## config.mk

```make
export PLATFORM = ihp-sg13g2
export DESIGN_NAME = piso_sr_tx_flat
export DESIGN_NICKNAME = d
export VERILOG_FILES = /design/src/rtl/piso_sr_tx_if.sv /design/src/rtl/piso_sr_tx.sv /design/src/flat_wrapper.sv
export SDC_FILE = /design/constraint.sdc
export NUM_CORES = 1
export LEC_CHECK = 0
export BUFFER_PORTS_ARGS = -buffer_cell sg13g2_buf_2
export CORE_UTILIZATION = 55
export CTS_CLUSTER_SIZE = 8
export DETAILED_ROUTE_END_ITERATION = 12
export PLACE_DENSITY = 0.81
export SLEW_MARGIN = 20
export SYNTH_ARGS = -nofsm -noshare
export SYNTH_HDL_FRONTEND = slang
export SYNTH_SLANG_ARGS = --single-unit
```

## constraint.sdc

```tcl
create_clock -name CLK -period 3.76 [get_ports CLK]
set_clock_uncertainty 0.2 [all_clocks]
set_input_delay 0.564 -clock CLK [delete_from_list [all_inputs] [get_ports CLK]]
set_output_delay 0.564 -clock CLK [all_outputs]
set_load 0.03 [all_outputs]
```

## src/rtl/piso_sr_tx_if.sv

```systemverilog
// Handshake and serial-link signals of the PISO transmitter, bundled for port use.
// master = word producer / link observer side, slave = transmitter side.
interface piso_sr_tx_if #(
  parameter int WIDTH = 16
);
  logic             tx_valid;
  logic [WIDTH-1:0] tx_data;
  logic             tx_ready;
  logic             done;
  logic             SC;
  logic             CS;
  logic             SIO;

  modport master (
    output tx_valid, tx_data,
    input  tx_ready, done, SC, CS, SIO
  );

  modport slave (
    input  tx_valid, tx_data,
    output tx_ready, done, SC, CS, SIO
  );
endinterface

```

## src/rtl/piso_sr_tx.sv

```systemverilog
// Serial link master transmitter: takes one word per valid/ready accept and emits it
// MSB-first on SIO under CS, with SC generated by dividing CLK by 2*CLK_DIV.
module piso_sr_tx #(
  parameter int WIDTH   = 16,
  parameter int CLK_DIV = 4
) (
  input  logic         CLK,
  input  logic         RESET_N,
  piso_sr_tx_if.slave  bus
);

  localparam int DW = (CLK_DIV > 1) ? $clog2(CLK_DIV) : 1;
  localparam int BW = $clog2(WIDTH);
  localparam logic [DW-1:0] DIV_LAST = DW'(CLK_DIV - 1);

  typedef enum logic [2:0] {
    S_IDLE,
    S_SETUP,
    S_HIGH,
    S_LOW,
    S_HOLD
  } state_t;

  state_t           r_state;
  logic [DW-1:0]    r_div_cnt;
  logic [BW-1:0]    r_bit_cnt;
  logic [WIDTH-2:0] r_shift;
  logic             r_sc;
  logic             r_cs;
  logic             r_sio;
  logic             r_done;

  logic             w_div_end;

  assign w_div_end    = (r_div_cnt == DIV_LAST);
  assign bus.tx_ready = (r_state == S_IDLE);
  assign bus.done     = r_done;
  assign bus.SC       = r_sc;
  assign bus.CS       = r_cs;
  assign bus.SIO      = r_sio;

  always_ff @(posedge CLK or negedge RESET_N) begin
    if (!RESET_N) begin
      r_state   <= S_IDLE;
      r_div_cnt <= '0;
      r_bit_cnt <= '0;
      r_shift   <= '0;
      r_sc      <= 1'b0;
      r_cs      <= 1'b1;
      r_sio     <= 1'b0;
      r_done    <= 1'b0;
    end else begin
      r_done <= 1'b0;
      if (r_state != S_IDLE) begin
        r_div_cnt <= w_div_end ? '0 : r_div_cnt + DW'(1);
      end
      case (r_state)
        S_IDLE: begin
          if (bus.tx_valid) begin
            // MSB goes straight to SIO; the shifter only holds the remaining bits
            r_shift   <= bus.tx_data[WIDTH-2:0];
            r_sio     <= bus.tx_data[WIDTH-1];
            r_cs      <= 1'b0;
            r_bit_cnt <= BW'(WIDTH - 1);
            r_div_cnt <= '0;
            r_state   <= S_SETUP;
          end
        end
        S_SETUP: begin
          if (w_div_end) begin
            r_sc    <= 1'b1;
            r_state <= S_HIGH;
          end
        end
        S_HIGH: begin
          if (w_div_end) begin
            r_sc    <= 1'b0;
            r_state <= (r_bit_cnt == '0) ? S_HOLD : S_LOW;
          end
        end
        S_LOW: begin
          if (w_div_end) begin
            r_sc      <= 1'b1;
            r_sio     <= r_shift[WIDTH-2];
            r_shift   <= r_shift << 1;
            r_bit_cnt <= r_bit_cnt - BW'(1);
            r_state   <= S_HIGH;
          end
        end
        S_HOLD: begin
          if (w_div_end) begin
            r_cs    <= 1'b1;
            r_sio   <= 1'b0;
            r_done  <= 1'b1;
            r_state <= S_IDLE;
          end
        end
        default: r_state <= S_IDLE;
      endcase
    end
  end

endmodule

```

## src/flat_wrapper.sv

```systemverilog
// flat-port wrapper written by rule: the top's interface ports become plain ports
module piso_sr_tx_flat 
#(
  parameter int WIDTH   = 16,
  parameter int CLK_DIV = 4
)
  (CLK, RESET_N, bus_tx_valid, bus_tx_data, bus_tx_ready, bus_done, bus_SC, bus_CS, bus_SIO);
  piso_sr_tx_if #(.WIDTH(WIDTH)) bus_i ();
  input  logic CLK;
  input  logic RESET_N;
  input wire logic [$bits(bus_i.tx_valid)-1:0] bus_tx_valid;
  input wire logic [$bits(bus_i.tx_data)-1:0] bus_tx_data;
  output wire logic [$bits(bus_i.tx_ready)-1:0] bus_tx_ready;
  output wire logic [$bits(bus_i.done)-1:0] bus_done;
  output wire logic [$bits(bus_i.SC)-1:0] bus_SC;
  output wire logic [$bits(bus_i.CS)-1:0] bus_CS;
  output wire logic [$bits(bus_i.SIO)-1:0] bus_SIO;
  assign bus_i.tx_valid = bus_tx_valid;
  assign bus_i.tx_data = bus_tx_data;
  assign bus_tx_ready = bus_i.tx_ready;
  assign bus_done = bus_i.done;
  assign bus_SC = bus_i.SC;
  assign bus_CS = bus_i.CS;
  assign bus_SIO = bus_i.SIO;
  piso_sr_tx #(.WIDTH(WIDTH), .CLK_DIV(CLK_DIV)) u_core (.CLK(CLK), .RESET_N(RESET_N), .bus(bus_i));
endmodule
```

## ihp-sg13g2_excerpts/config.mk

```make
# Some lines of ihp-sg13g2/config.mk
# The design's config.mk overrides what is set with ?=.
export DONT_USE_CELLS += \
sg13g2_lgcp_1 \
sg13g2_sighold \
sg13g2_slgcp_1 \
sg13g2_dfrbp_2
export IO_PLACER_V ?= Metal2
export IO_PLACER_H ?= Metal3
export MIN_ROUTING_LAYER    ?= Metal2
export MAX_ROUTING_LAYER    ?= Metal5
```

## ihp-sg13g2_excerpts/tech.lef

```lef
# Some lines of ihp-sg13g2/lef/sg13g2_tech.lef
LAYER Metal1
  TYPE ROUTING ;
  DIRECTION HORIZONTAL ;
  PITCH 0.42 ;
  WIDTH 0.16 ;
END Metal1
LAYER Metal2
  TYPE ROUTING ;
  DIRECTION VERTICAL ;
  PITCH 0.48 ;
  WIDTH 0.20 ;
END Metal2
LAYER Metal3
  TYPE ROUTING ;
  DIRECTION HORIZONTAL ;
  PITCH 0.42 ;
  WIDTH 0.20 ;
END Metal3
LAYER Metal4
  TYPE ROUTING ;
  DIRECTION VERTICAL ;
  PITCH 0.48 ;
  WIDTH 0.20 ;
END Metal4
LAYER Metal5
  TYPE ROUTING ;
  DIRECTION HORIZONTAL ;
  PITCH 0.42 ;
  WIDTH 0.20 ;
END Metal5
# Some lines of ihp-sg13g2/lef/sg13g2_stdcell.lef
SITE CoreSite
  CLASS CORE ;
  SIZE 0.48 BY 3.78 ;
END CoreSite
```

## ihp-sg13g2_excerpts/setRC.tcl

```tcl
# Some lines of ihp-sg13g2/setRC.tcl
# Resistance in kohm and capacitance in pF, per um of wire. Final timing uses extracted values instead.
set_layer_rc -layer Metal2 -resistance 2.53519E-03 -capacitance 1.69121E-04
set_layer_rc -layer Metal3 -resistance 1.54329E-03 -capacitance 1.82832E-04
set_layer_rc -layer Metal4 -resistance 6.31424E-04 -capacitance 1.66454E-04
set_layer_rc -layer Metal5 -resistance 6.84051E-04 -capacitance 8.57431E-05
set_wire_rc -signal -resistance 2.07259E-03 -capacitance 1.73072E-04
set_wire_rc -clock -resistance 2.48603E-03 -capacitance 1.44812E-04
```

## ihp-sg13g2_excerpts/cells.lib

```liberty
/* Excerpt of the cell library that the flow read, with its values unchanged. It holds, for a
   selection of cell families, the type with the most total area after synthesis (run 1). It also
   covers part of the worst setup path after synthesis (run 1). Some of that path's arcs have their
   delay table, with only the index points near the path's slews and loads. Other cells, attributes
   and tables are omitted. */
/* ihp-sg13g2/lib/sg13g2_stdcell_typ_1p20V_25C.lib */
library (sg13g2_stdcell_typ_1p20V_25C) {
  delay_model : table_lookup;
  capacitive_load_unit (1,pf);
  leakage_power_unit : "1pW";
  time_unit : "1ns";
  voltage_unit : "1V";
  input_threshold_pct_fall : 50;
  input_threshold_pct_rise : 50;
  nom_temperature : 25;
  nom_voltage : 1.2;
  output_threshold_pct_fall : 50;
  output_threshold_pct_rise : 50;
  slew_lower_threshold_pct_fall : 20;
  slew_lower_threshold_pct_rise : 20;
  slew_upper_threshold_pct_fall : 80;
  slew_upper_threshold_pct_rise : 80;
  operating_conditions (sg13g2_stdcell_typ_1p20V_25C) {
    process : 1;
    temperature : 25;
    voltage : 1.2;
  }
  lu_table_template (TIMING_DELAY_7x7ds1) {
    variable_1 : input_net_transition;
    variable_2 : total_output_net_capacitance;
  }
  cell (sg13g2_a21oi_1) {
    area : 9.072;
    cell_leakage_power : 114.477;
    pin (Y) {
      direction : "output";
      function : "!((A1*A2)+B1)";
    }
    pin (A1) {
      direction : "input";
      capacitance : 0.00301392;
    }
    pin (A2) {
      direction : "input";
      capacitance : 0.00304949;
    }
    pin (B1) {
      direction : "input";
      capacitance : 0.00287829;
    }
  }
  cell (sg13g2_buf_8) {
    area : 23.5872;
    cell_leakage_power : 692.69;
    pin (X) {
      direction : "output";
      function : "A";
      timing () {
        related_pin : "A";
        timing_sense : positive_unate;
        timing_type : combinational;
        cell_fall (TIMING_DELAY_7x7ds1) {
          index_1 ("0.0186, 0.0966, 0.174");
          index_2 ("0.001, 0.1872");
          values ( \
            "0.0630408, 0.128584", \
            "0.100198, 0.166951", \
            "0.124937, 0.193854" \
          );
        }
      }
    }
    pin (A) {
      direction : "input";
      capacitance : 0.00856578;
    }
  }
  cell (sg13g2_dfrbpq_1) {
    area : 48.9888;
    cell_leakage_power : 510.516;
    pin (Q) {
      direction : "output";
      function : "IQ";
      timing () {
        related_pin : "CLK";
        timing_sense : non_unate;
        timing_type : rising_edge;
        cell_fall (TIMING_DELAY_7x7ds1) {
          index_1 ("0.0186, 0.0966");
          index_2 ("0.001, 0.0234, 0.039");
          values ( \
            "0.154285, 0.209118, 0.243731", \
            "0.191894, 0.246853, 0.281603" \
          );
        }
      }
    }
    pin (CLK) {
      direction : "input";
      capacitance : 0.00276968;
    }
    pin (D) {
      direction : "input";
      capacitance : 0.00141962;
    }
    pin (RESET_B) {
      direction : "input";
      capacitance : 0.00508666;
    }
    ff (IQ,IQN) {
      clear : "RESET_B'";
      clocked_on : "CLK";
      next_state : "D";
    }
  }
  cell (sg13g2_mux2_1) {
    area : 18.144;
    cell_leakage_power : 246.339;
    pin (X) {
      direction : "output";
      function : "(!S*A0)+(S*A1)";
    }
    pin (A0) {
      direction : "input";
      capacitance : 0.00278055;
    }
    pin (A1) {
      direction : "input";
      capacitance : 0.00288461;
    }
    pin (S) {
      direction : "input";
      capacitance : 0.00505031;
    }
  }
  cell (sg13g2_nor3_1) {
    area : 9.072;
    pin (Y) {
      direction : "output";
      function : "!(A+B+C)";
      timing () {
        related_pin : "B";
        timing_sense : negative_unate;
        timing_type : combinational;
        cell_rise (TIMING_DELAY_7x7ds1) {
          index_1 ("0.0186, 0.0966");
          index_2 ("0.039, 0.0648");
          values ( \
            "0.406929, 0.632144", \
            "0.436026, 0.66196" \
          );
        }
      }
    }
    pin (A) {
      direction : "input";
      capacitance : 0.00301098;
    }
    pin (B) {
      direction : "input";
      capacitance : 0.00302226;
    }
    pin (C) {
      direction : "input";
      capacitance : 0.00289876;
    }
  }
  cell (sg13g2_o21ai_1) {
    area : 9.072;
    cell_leakage_power : 126.64;
    pin (Y) {
      direction : "output";
      function : "!((A1+A2)*B1)";
    }
    pin (A1) {
      direction : "input";
      capacitance : 0.00337155;
    }
    pin (A2) {
      direction : "input";
      capacitance : 0.0033406;
    }
    pin (B1) {
      direction : "input";
      capacitance : 0.00320963;
    }
  }
}
```

# Use of the excerpt's cells after synthesis (run 1)
# synth_cell_usage
cell_type	count	total_area_um2
dfrbpq_1	28	1371.7
mux2_1	23	417.3
o21ai_1	11	99.8
buf_8	3	70.8
a21oi_1	7	63.5
nor3_1	6	54.4
types not in the excerpt (17)	49	488.0
all cells	127	2565.4

# Worst setup path after synthesis (run 1), arc by arc
# No wires, ideal clock.
# synth_launch
kind	reg-to-output
launch_clock_arrival_ns	0.0000
# synth_arcs
cell_type	pins	edge_in_out	in_slew_ns	fanout	load_cap_pF	arc_delay_ns
dfrbpq_1	CLK->Q	rise->fall	0.0000	3	0.0134	0.1757
buf_8	A->X	fall->fall	0.0501	10	0.0317	0.0890
nor3_1	B->Y	fall->rise	0.0284	5	0.0407	0.4251
# synth_path_end
t_arrival_ns	0.6898
required_ns	2.9960
path_slack_ns	2.3062

==> flow_summary.ini, run 1 <==
[floorplanning]
io_pins = 24
row_count = 17
die_area_sq_um = 10700
core-area_sq_um = 4350
die_x_microns = 103
num_tap_cells = 0
die_h_microns = 103
initial_core_util_pct = 59.0

[logic_synthesis]
synth_compound_area_share_pct = 9.76
synth_area_leaders = dfrbpq_1 (53%), mux2_1 (16%), mux2_2 (3.9%)
syn_area_per_cell_sq_um = 20.2
ys_ff_latch = 28
synth_comb_area_leader = multiplexers
synth_nets = 146
syn-cell-area_sq_um = 2570
ys_seq_area_share_pct = 53.5
synthSimpleGateAreaFrac_pct = 11.5
yosysTopAreaCell = dfrbpq_1
ys_warn_count = 1
synthMuxAreaShare_pct = 20.2
synth.distinct_cells = 23
synthCells = 127
synth-xor-area-share_pct = 0
synth_top_area_share_pct = 53.5
synth-main-ff-cell = dfrbpq_1

[min_path]
hp-class = reg -> reg

[power_and_ir_drop]
power_density_nw_per_um2 = 378
ir_drop_mv = 2.84
p_leak_uw = 0.112

[clocking]
cts_made_buffers = 5
htreeDepth = 2
clkLatencyLatePin_ps = 210
clockBufferDepth = 2
clk_pin_slew_ps = 90
cts-resized-gates = 0
cts_tree = built
cts_root_buf = buf_2
clock_sinks = 28
post-cts-setup-buffer-count = 0
ctsHoldBuffers = 0

[sta]
worstMarginPinSlew_ps = 344
period_share_pct = 46.2
rsz0062_at_grt = false
finalSetupTns_ps = 0
fmax_mhz = 575
hold_slack_ps = 114
setup_viol = 0
drv_slew = 0
relSlewSlack_pct = 86.3
drv_fanout = 0
fin_crit_ps = 1740
hold_viol_final = 0

[global_routing]
grt_pass1_wl_microns = 6900
overflow = 0
grt_usage_pct = 5.86
antenna_found_initial = 0
grt_pass1_vias = 1123
grt_max_degree = 9

[placed_design]
globalplace.congestion = 0.451
dp_cells = 155
port-buffer-count = 23
place_hpwl_microns = 3140

[critical_path]
worstPathRequired_ps = 3000
end_kind = output port
worstSetupPathType = reg -> out
arrival_ps = 970
critPathLaunchType = register
crit_chain = buf_1 > nor3_1 > buf_2
cp_slowest_cell = dfrbpq_1
crit_fanout = 6
max_stage_delay_ps = 240

[routing]
avgRoutedWirePerCell_microns = 24.9
vias = 996
vias_per_cell = 6.23
ant_nets = 0
drcViolationCount = 0
drt-total-wl_microns = 3980
drtIter0Drc = 49
drtPass1Iterations = 4

[cells_and_area]
layout-drive-gt1-share_pct = 23.1
nNetsFinal = 181
syn_to_final_growth_pct = 9.26
fin_cells = 160
n_antenna_cell = 0

[outcome]
status = finished, final reports clean

[flow_run]
drv_cap = 0
routing by layer:
layer | global-route usage (%) | vias to the layer above | wire length (microns)
Metal5 | 0 | - | 0
Metal4 | 0 | 0 | 39
Metal3 | 8.46 | 4 | 1690
Metal2 | 16.0 | 456 | 2250
Metal1 | - | 536 | -
cell usage in the layout, fill, tap and decap left out:
| cell type | count |
|---|---|
| o21ai_1 | 11 |
| nor4_1 | 1 |
| a21oi_2 | 1 |
| buf_1 | 10 |
| nand4_1 | 1 |
| inv_1 | 8 |
| buf_2 | 28 |
| nor2b_1 | 2 |
| nand3b_1 | 1 |
| nand2_1 | 2 |
| a21o_1 | 2 |
| nor3_1 | 6 |
| nor2_2 | 2 |
| a22oi_1 | 3 |
| nor2_1 | 8 |
| dfrbpq_1 | 28 |
| mux2_2 | 5 |
| nand2b_1 | 5 |
| nand2_2 | 1 |
| a221oi_1 | 1 |
| mux2_1 | 23 |
| nand3_1 | 4 |
| a21oi_1 | 7 |
power breakdown:
group / internal [uW] / switching, uW
logic: 201 / 143
clock network: 26.9 / 57.3
registers: 570 / 59.6
worst paths after layout:
check	to	slack, ps	depth (start not counted)	from
max	bus_tx_ready	2020	3	u_core.r_state[1]$_DFFE_PN0P_
min	u_core.bus.SC$_DFFE_PN0P_	110	2	u_core.bus.SC$_DFFE_PN0P_
max reg2reg	u_core.r_shift[1]$_DFFE_PN0P_	2250	4	u_core.r_state[0]$_DFFE_PN0P_
min reg2reg	u_core.bus.SC$_DFFE_PN0P_	110	2	u_core.bus.SC$_DFFE_PN0P_
max in group asynchronous	u_core.r_shift[1]$_DFFE_PN0P_	2510	3	RESET_N
min in group asynchronous	u_core.bus.SC$_DFFE_PN0P_	340	1	RESET_N
per-stage QoR:
step / util, % / total power [uW] / setup slack, ps / instance area (sq um)
final: 64.5 / 1060 / 2020 / 2800
after global routing: 64.5 / 1120 / 1900 / 2800
after CTS: 64.5 / 1060 / 2010 / 2800
after detailed placement: 63.4 / 982 / 2030 / 2760
after global placement: 63.4 / 964 / 2060 / 2760
after floorplan: - / 916 / 2310 / 2570
flip-flops by register name, summed over array words and instances (netlist names):
name and count:
u_core.r_div_cnt 2, u_core.bus.SIO 1, u_core.r_bit_cnt 4, u_core.bus.SC 1, u_core.bus.done 1, u_core.bus.CS 1, u_core.r_state 3, u_core.r_shift 15
critical path, delay by kind of cell (launching register included):
kind | cells | cell delay (ps)
DFF | 1 | 240
buffers and inverters | 2 | 300
and+or+nand+nor | 1 | 210
final cells by class:
type | count | area [sq um]
Multi-Input combinational cell | 86 | 1060
Sequential cell | 28 | 1370
Inverter | 8 | 43.5
Fill cell | 218 | 1550
Timing Repair Buffer | 33 | 281
Clock buffer | 5 | 45.4
kinds of logic (layout without fill, tap and decap cells):
kind of cell	count (synthesis)	in the layout
AO/OA/AOI/OAI	25	25
buffers and inverters	13	46
flip-flops	28	28
multiplexers	28	28
AND/OR/NAND/NOR	33	33
cells in the mapped netlist (2+ instances only):
library cell and number:
a21o_1 2, a21oi_1 7, a22oi_1 3, buf_2 2, buf_8 3, dfrbpq_1 28, inv_1 8, mux2_1 23
mux2_2 5, nand2_1 2, nand2b_1 5, nand3_1 4, nor2_1 8, nor2_2 2, nor2b_1 2, nor3_1 6
o21ai_1 11
No activity file was read; power rests on OpenSTA's default activity.
==> run 2: changes to the inputs <==
- ABC_AREA: default -> 1
- PLACE_DENSITY: 0.81 -> 0.8
- clock period: 3.76 -> 1.7 ns (I/O delays scaled with it)
==> run 2 against run 1 <==
Against the previous run: clock power grew to 2.8 times the previous value; via count is 20% higher; count of clock-buffer cells in the layout stayed put; sequential power is 120% higher; global-route usage is 0.18 points higher; first-iteration DRC count is 69% higher; synthesized cell count is 36% higher; combinational power is 130% higher; critical path depth is 5 higher; critical path type is now reg -> reg; critical endpoint is now u_core.r_shift[10]$_DFFE_PN0P_; largest cell class unchanged; highest routed layer unchanged.
==> flow_summary.ini, run 2 <==
[outcome]
status = finished, final reports clean

[clocking]
cts_root_buf = buf_4
clk_pin_slew_ps = 50
ctsHoldBuffers = 0
clkLatencyLatePin_ps = 190
cts-resized-gates = 0
post-cts-setup-buffer-count = 0
htreeDepth = 2
clock_sinks = 28
cts_made_buffers = 5
cts_tree = built
clockBufferDepth = 2

[placed_design]
globalplace.congestion = 0.485
port-buffer-count = 23
place_hpwl_microns = 3550

[routing]
wl_metal2_microns = 2390
wl_metal3_microns = 1790
vias_per_cell = 5.75
drt-total-wl_microns = 4340
drcViolationCount = 0
metal4_length_microns = 160
drtPass1Iterations = 4
vias = 1195
avgRoutedWirePerCell_microns = 20.9
ant_nets = 0
drtIter0Drc = 83

[logic_synthesis]
netlist_top_cells_count = dfrbpq_1 (28), nand2_1 (26), o21ai_1 (21)
yosysTopAreaCell = dfrbpq_1
synth-main-ff-cell = dfrbpq_1
synth_nets = 192
syn-cell-area_sq_um = 2720
ys_seq_area_share_pct = 50.4
synth_area_leaders = dfrbpq_1 (50%), o21ai_1 (7.0%), a21oi_2 (6.9%)
synth.distinct_cells = 18
ys_warn_count = 1
synth_top_area_share_pct = 50.4
syn_area_per_cell_sq_um = 15.7
synth_most_common_cell = dfrbpq_1
synthCells = 173
ys_ff_latch = 28

[sta]
hold_slack_ps = 40.4
fin_crit_ps = 1400
setup_viol = 0
rsz0062_at_grt = false
drv_fanout = 0
finalSetupTns_ps = 0
hold_viol_final = 0
fmax_mhz = 712
drv_slew = 0
relSlewSlack_pct = 88.2
worstMarginPinSlew_ps = 297
period_share_pct = 82.6

[critical_path]
crit_chain = nor2_2 > nand2_2 > inv_4 > nand2_2 > nand2_2 > buf_1 > buf_1 > a21oi_2
critPathLaunchType = register
arrival_ps = 1290
crit_family = simple AND/OR/NAND/NOR gates
cp_num_buf_inv = 3
r2r-start = u_core.r_state[0]$_DFFE_PN0P_
crit_fanout = 8
cp_slowest_cell = dfrbpq_1
max_stage_delay_ps = 240
worstSetupPathType = reg -> reg
crit_start = u_core.r_state[0]$_DFFE_PN0P_
worstPathRequired_ps = 1580
cp_common_cell = nand2_2
end_kind = register

[power_and_ir_drop]
clkPwrFrac_pct = 9.8
power.share.combinational_pct = 32.9
p_leak_uw = 0.128
p_seq_share_pct = 57.2
power_density_nw_per_um2 = 804
switching_share_pct = 30.9
p_sw_uw = 741
ir_drop_mv = 7.96
intPower_uw = 1660

[min_path]
hp-class = in -> reg
hp-start = bus_tx_data[0]

[global_routing]
grt_max_degree = 9
grt_pass1_wl_microns = 7190
antenna_found_initial = 0
overflow = 0
grt_usage_pct = 6.04
grt_pass1_vias = 1272

[cells_and_area]
top_regs = u_core.r_shift (15), u_core.r_bit_cnt (4), u_core.r_state (3)
n_antenna_cell = 0
multi_input_area_sq_um = 1140
nNetsFinal = 229
fillers = 249
final_cell_mix = dfrbpq_1 (28), nand2_1 (26), buf_2 (24)
final_common_cell = dfrbpq_1
syn_to_final_growth_pct = 9.46
largest_reg_flops = 15
layout-drive-gt1-share_pct = 26.0
regMostFlops = u_core.r_shift
ff_latch_area_sq_um = 1370

[floorplanning]
die_h_microns = 105
initial_core_util_pct = 57.1
core-area_sq_um = 4770
num_tap_cells = 0
die_x_microns = 105
io_pins = 24
die_area_sq_um = 11100
row_count = 18

[flow_run]
drv_cap = 0
[run 2: cell count changes in the layout (fill, tap and decap cells not counted), sizes merged, moves of 5 or more]
cell    change
mux2       -28
a21oi      +10
nor2       +13
o21ai      +10
inv         +6
nand2      +29
nand3       +5
nand2b      +9
[run 2: tightest hold or removal path: cells and delay by family]
family,cells,cell delay (ps)
compound gates,1,50
buf+inv,1,60
simple gates,1,40
[run 2: cell type report]
| type | count | share of cell area (%) |
|---|---|---|
| repair buffers | 37 | 10.5 |
| multi-input cells | 124 | 38.2 |
| flip-flops and latches | 28 | 46.0 |
| inverters | 14 | 2.92 |
| clock buffers | 5 | 2.43 |
[run 2: logic make-up after synthesis]
family / Yosys count / share of synthesized area [%]
buf+inv: 21 / 7.86
simple gates: 84 / 25.6
flops: 28 / 50.4
compound gates: 39 / 15.6
xor+xnor: 1 / 0.533
[run 2: stage by stage]
stage                     setup WS (ps)  instance area [sq um]  total power (uW)  instances  utilization, %
final                               296                   2980              2400        208            62.5
after CTS                           309                   2980              2410        208            62.5
after floorplan                     587                   2720              2030        173               -
after global placement              402                   2910              2120        203            61.0
after detailed placement            318                   2910              2170        203            61.0
after global routing                197                   2980              2560        208            62.5
[run 2: final timing paths]
path | end | slack (ps) | cells after the start
max | u_core.r_shift[10]$_DFFE_PN0P_ | 300 | 8
min | u_core.r_shift[0]$_DFFE_PN0P_ | 40 | 3
max reg2reg | u_core.r_shift[10]$_DFFE_PN0P_ | 300 | 8
min reg2reg | u_core.bus.SIO$_DFFE_PN0P_ | 90 | 2
max in group asynchronous | u_core.bus.SC$_DFFE_PN0P_ | 800 | 3
min in group asynchronous | u_core.r_bit_cnt[3]$_DFFE_PN0P_ | 70 | 1
[run 2: power by group through the flow]
stage | clock (uW) | sequential [uW] | combinational (uW)
2_1_floorplan | 0 | 1370 | 657
3_3_place_gp | 0 | 1370 | 750
3_5_place_dp | 0 | 1390 | 786
4_1_cts | 243 | 1370 | 793
5_1_grt | 265 | 1400 | 894
6_report | 236 | 1370 | 789
[run 2: layer usage]
metal / vias to the layer above / global-route usage [%] / share of wire, %
Metal1: 650 / - / -
Metal2: 516 / 15.4 / 55
Metal3: 29 / 9.28 / 41
Metal4: 0 / 0.266 / 3.7
Metal5: - / 0 / 0
==> run 3: changes to the inputs <==
- CORE_UTILIZATION: 55 -> 51
- PLACE_DENSITY: 0.8 -> 0.78
- clock period: 1.7 -> 1.2 ns (I/O delays scaled with it)
==> run 3 against run 2 <==
Against the previous run: the run now ends with hold timing unresolved; design area rose by 7.1%; routed wire length up 1.0%; hold slack lost 53 ps; largest cell class unchanged.
==> flow_summary.ini, run 3 (synthesis gave the netlist of run 2 again) <==
[outcome]
status = finished, violations left
violations = hold timing

[cells_and_area]
nNetsFinal = 243
multi_input_area_sq_um = 1140
layout-drive-gt1-share_pct = 30.6
fin_cells = 222
final_common_cell = buf_2
fillers = 250
ff_latch_area_sq_um = 1380
largest_reg_flops = 15
n_antenna_cell = 0
syn_to_final_growth_pct = 17.2
final_cell_mix = buf_2 (29), nand2_1 (25), dfrbpq_1 (25)
top_regs = u_core.r_shift (15), u_core.r_bit_cnt (4), u_core.r_state (3)
regMostFlops = u_core.r_shift

[critical_path]
reg2reg_depth = 9
end_kind = register
r2r-start = u_core.r_state[0]$_DFFE_PN0P_
crit_fanout = 7
worstSetupPathType = reg -> reg
r2r-end = u_core.r_shift[14]$_DFFE_PN0P_
crit_start = u_core.r_state[0]$_DFFE_PN0P_
r2r_slack_ps = 40
critPathCapture = u_core.r_shift[14]$_DFFE_PN0P_
cp_common_cell = nand2_2
cp_slowest_cell = dfrbpq_2
crit_chain = nor2_2 > nand2_2 > inv_4 > nand2_2 > nand2_2 > buf_8 > buf_2 > nor2_2 > a21oi_2
worstPathRequired_ps = 1070
arrival_ps = 1030
critPathLaunchType = register
max_stage_delay_ps = 220

[floorplanning]
io_pins = 24
row_count = 18
core-area_sq_um = 4930
num_tap_cells = 0
die_h_microns = 108
die_x_microns = 108
die_area_sq_um = 11700
initial_core_util_pct = 55.2

[min_path]
hp-class = in -> reg
hp-start = bus_tx_valid

[clocking]
htreeDepth = 2
ctsHoldBuffers = 2
cts_tree = built
clockBufferDepth = 2
clock_sinks = 28
cts_root_buf = buf_4
clk_pin_slew_ps = 50
clkLatencyLatePin_ps = 200
cts_made_buffers = 5

[placed_design]
place_hpwl_microns = 3380
dp_cells = 212
globalplace.congestion = 0.489
port-buffer-count = 23

[global_routing]
grt_pass1_vias = 1251
antenna_found_initial = 0
grt_pass1_wl_microns = 7190
grt_max_degree = 9
overflow = 0
grt_usage_pct = 5.38

[routing]
vias = 1271
drtIter0Drc = 57
vias_per_cell = 5.73
drt-total-wl_microns = 4380
drcViolationCount = 0
ant_nets = 0
avgRoutedWirePerCell_microns = 19.7
drtPass1Iterations = 4

[sta]
rsz0062_at_grt = true
worstMarginPinSlew_ps = 213
period_share_pct = 96.5
hold_viol_final = 2
fmax_mhz = 863
hold_slack_ps = -13.0
fin_crit_ps = 1160
relSlewSlack_pct = 91.5
drv_fanout = 0
setup_viol = 0
drv_slew = 0
finalSetupTns_ps = 0

[power_and_ir_drop]
p_leak_uw = 0.130
power_density_nw_per_um2 = 1130
ir_drop_mv = 13.5

[flow_run]
drv_cap = 0
-- run 3: changes by cell type in the layout (fill, tap and decap cells not counted) --
cell	before	now
buf_1	13	16
buf_16	0	1
buf_2	24	29
buf_4	5	7
buf_8	0	1
dfrbpq_1	28	25
dfrbpq_2	0	3
dlygate4sd3_1	0	2
nand2_1	26	25
nand2_2	6	7
nor2b_1	3	2
nor2b_2	0	1
-- run 3: where the power goes --
| part | internal (uW) | switching [uW] |
|---|---|---|
| clock | 154 | 186 |
| sequential | 1780 | 163 |
| combinational | 579 | 732 |
-- run 3: worst min path at each step --
stage,endpoint,slack (ps),cells after the start
after global routing,u_core.bus.CS$_DFFE_PN1P_,-20,3
final,u_core.bus.CS$_DFFE_PN1P_,-10,3
after global placement,u_core.bus.SIO$_DFFE_PN0P_,80,2
after detailed placement,u_core.bus.SIO$_DFFE_PN0P_,80,2
after floorplan,u_core.bus.CS$_DFFE_PN1P_,80,0
after CTS,u_core.bus.CS$_DFFE_PN1P_,-20,3
-- run 3: critical path, delay by kind of cell, from the launching register on --
family	cells	cell delay, ps
and+or+nand+nor	5	350
buffers and inverters	3	220
DFF	1	220
AOI/OAI and AO/OA	1	50
-- run 3: final cells by class --
class,count,share of cell area (%)
flip-flops and latches,28,43.1
inverters,14,2.73
clock buffers,5,2.27
repair buffers,51,16.0
multi-input cells,124,35.9
-- run 3: timing repair --
item | in CTS | in global routing
hold endpoints to repair | 3 | 1
setup buffers | 0 | 3
resized for setup | 3 | 5
pin swaps | 1 | 3
endpoints found under the setup margin | 6 | 16
-- run 3: layer usage --
layer   vias up  wire length (microns)  global-route usage, %  part of all wire (%)
Metal2      558                   2470                   14.1                    56
Metal1      677                      -                      -                     -
Metal5        -                     12                      0                  0.27
Metal4        2                    122                      0                   2.8
Metal3       34                   1780                   8.20                    41
-- run 3: stage by stage --
| step | hold slack [ps] | util (%) | setup slack (ps) | instance area, sq um | total power (uW) |
|---|---|---|---|---|---|
| after floorplan | 77.0 | - | 87.5 | 2720 | 2870 |
| after global placement | 78.8 | 61.8 | 52.2 | 3050 | 3150 |
| after detailed placement | 83.5 | 61.8 | -7.01 | 3050 | 3210 |
| after CTS | -23.1 | 64.1 | 24.5 | 3160 | 3560 |
| after global routing | -24.5 | 64.7 | -15.5 | 3190 | 3820 |
| final | -13.0 | 64.7 | 41.4 | 3190 | 3590 |
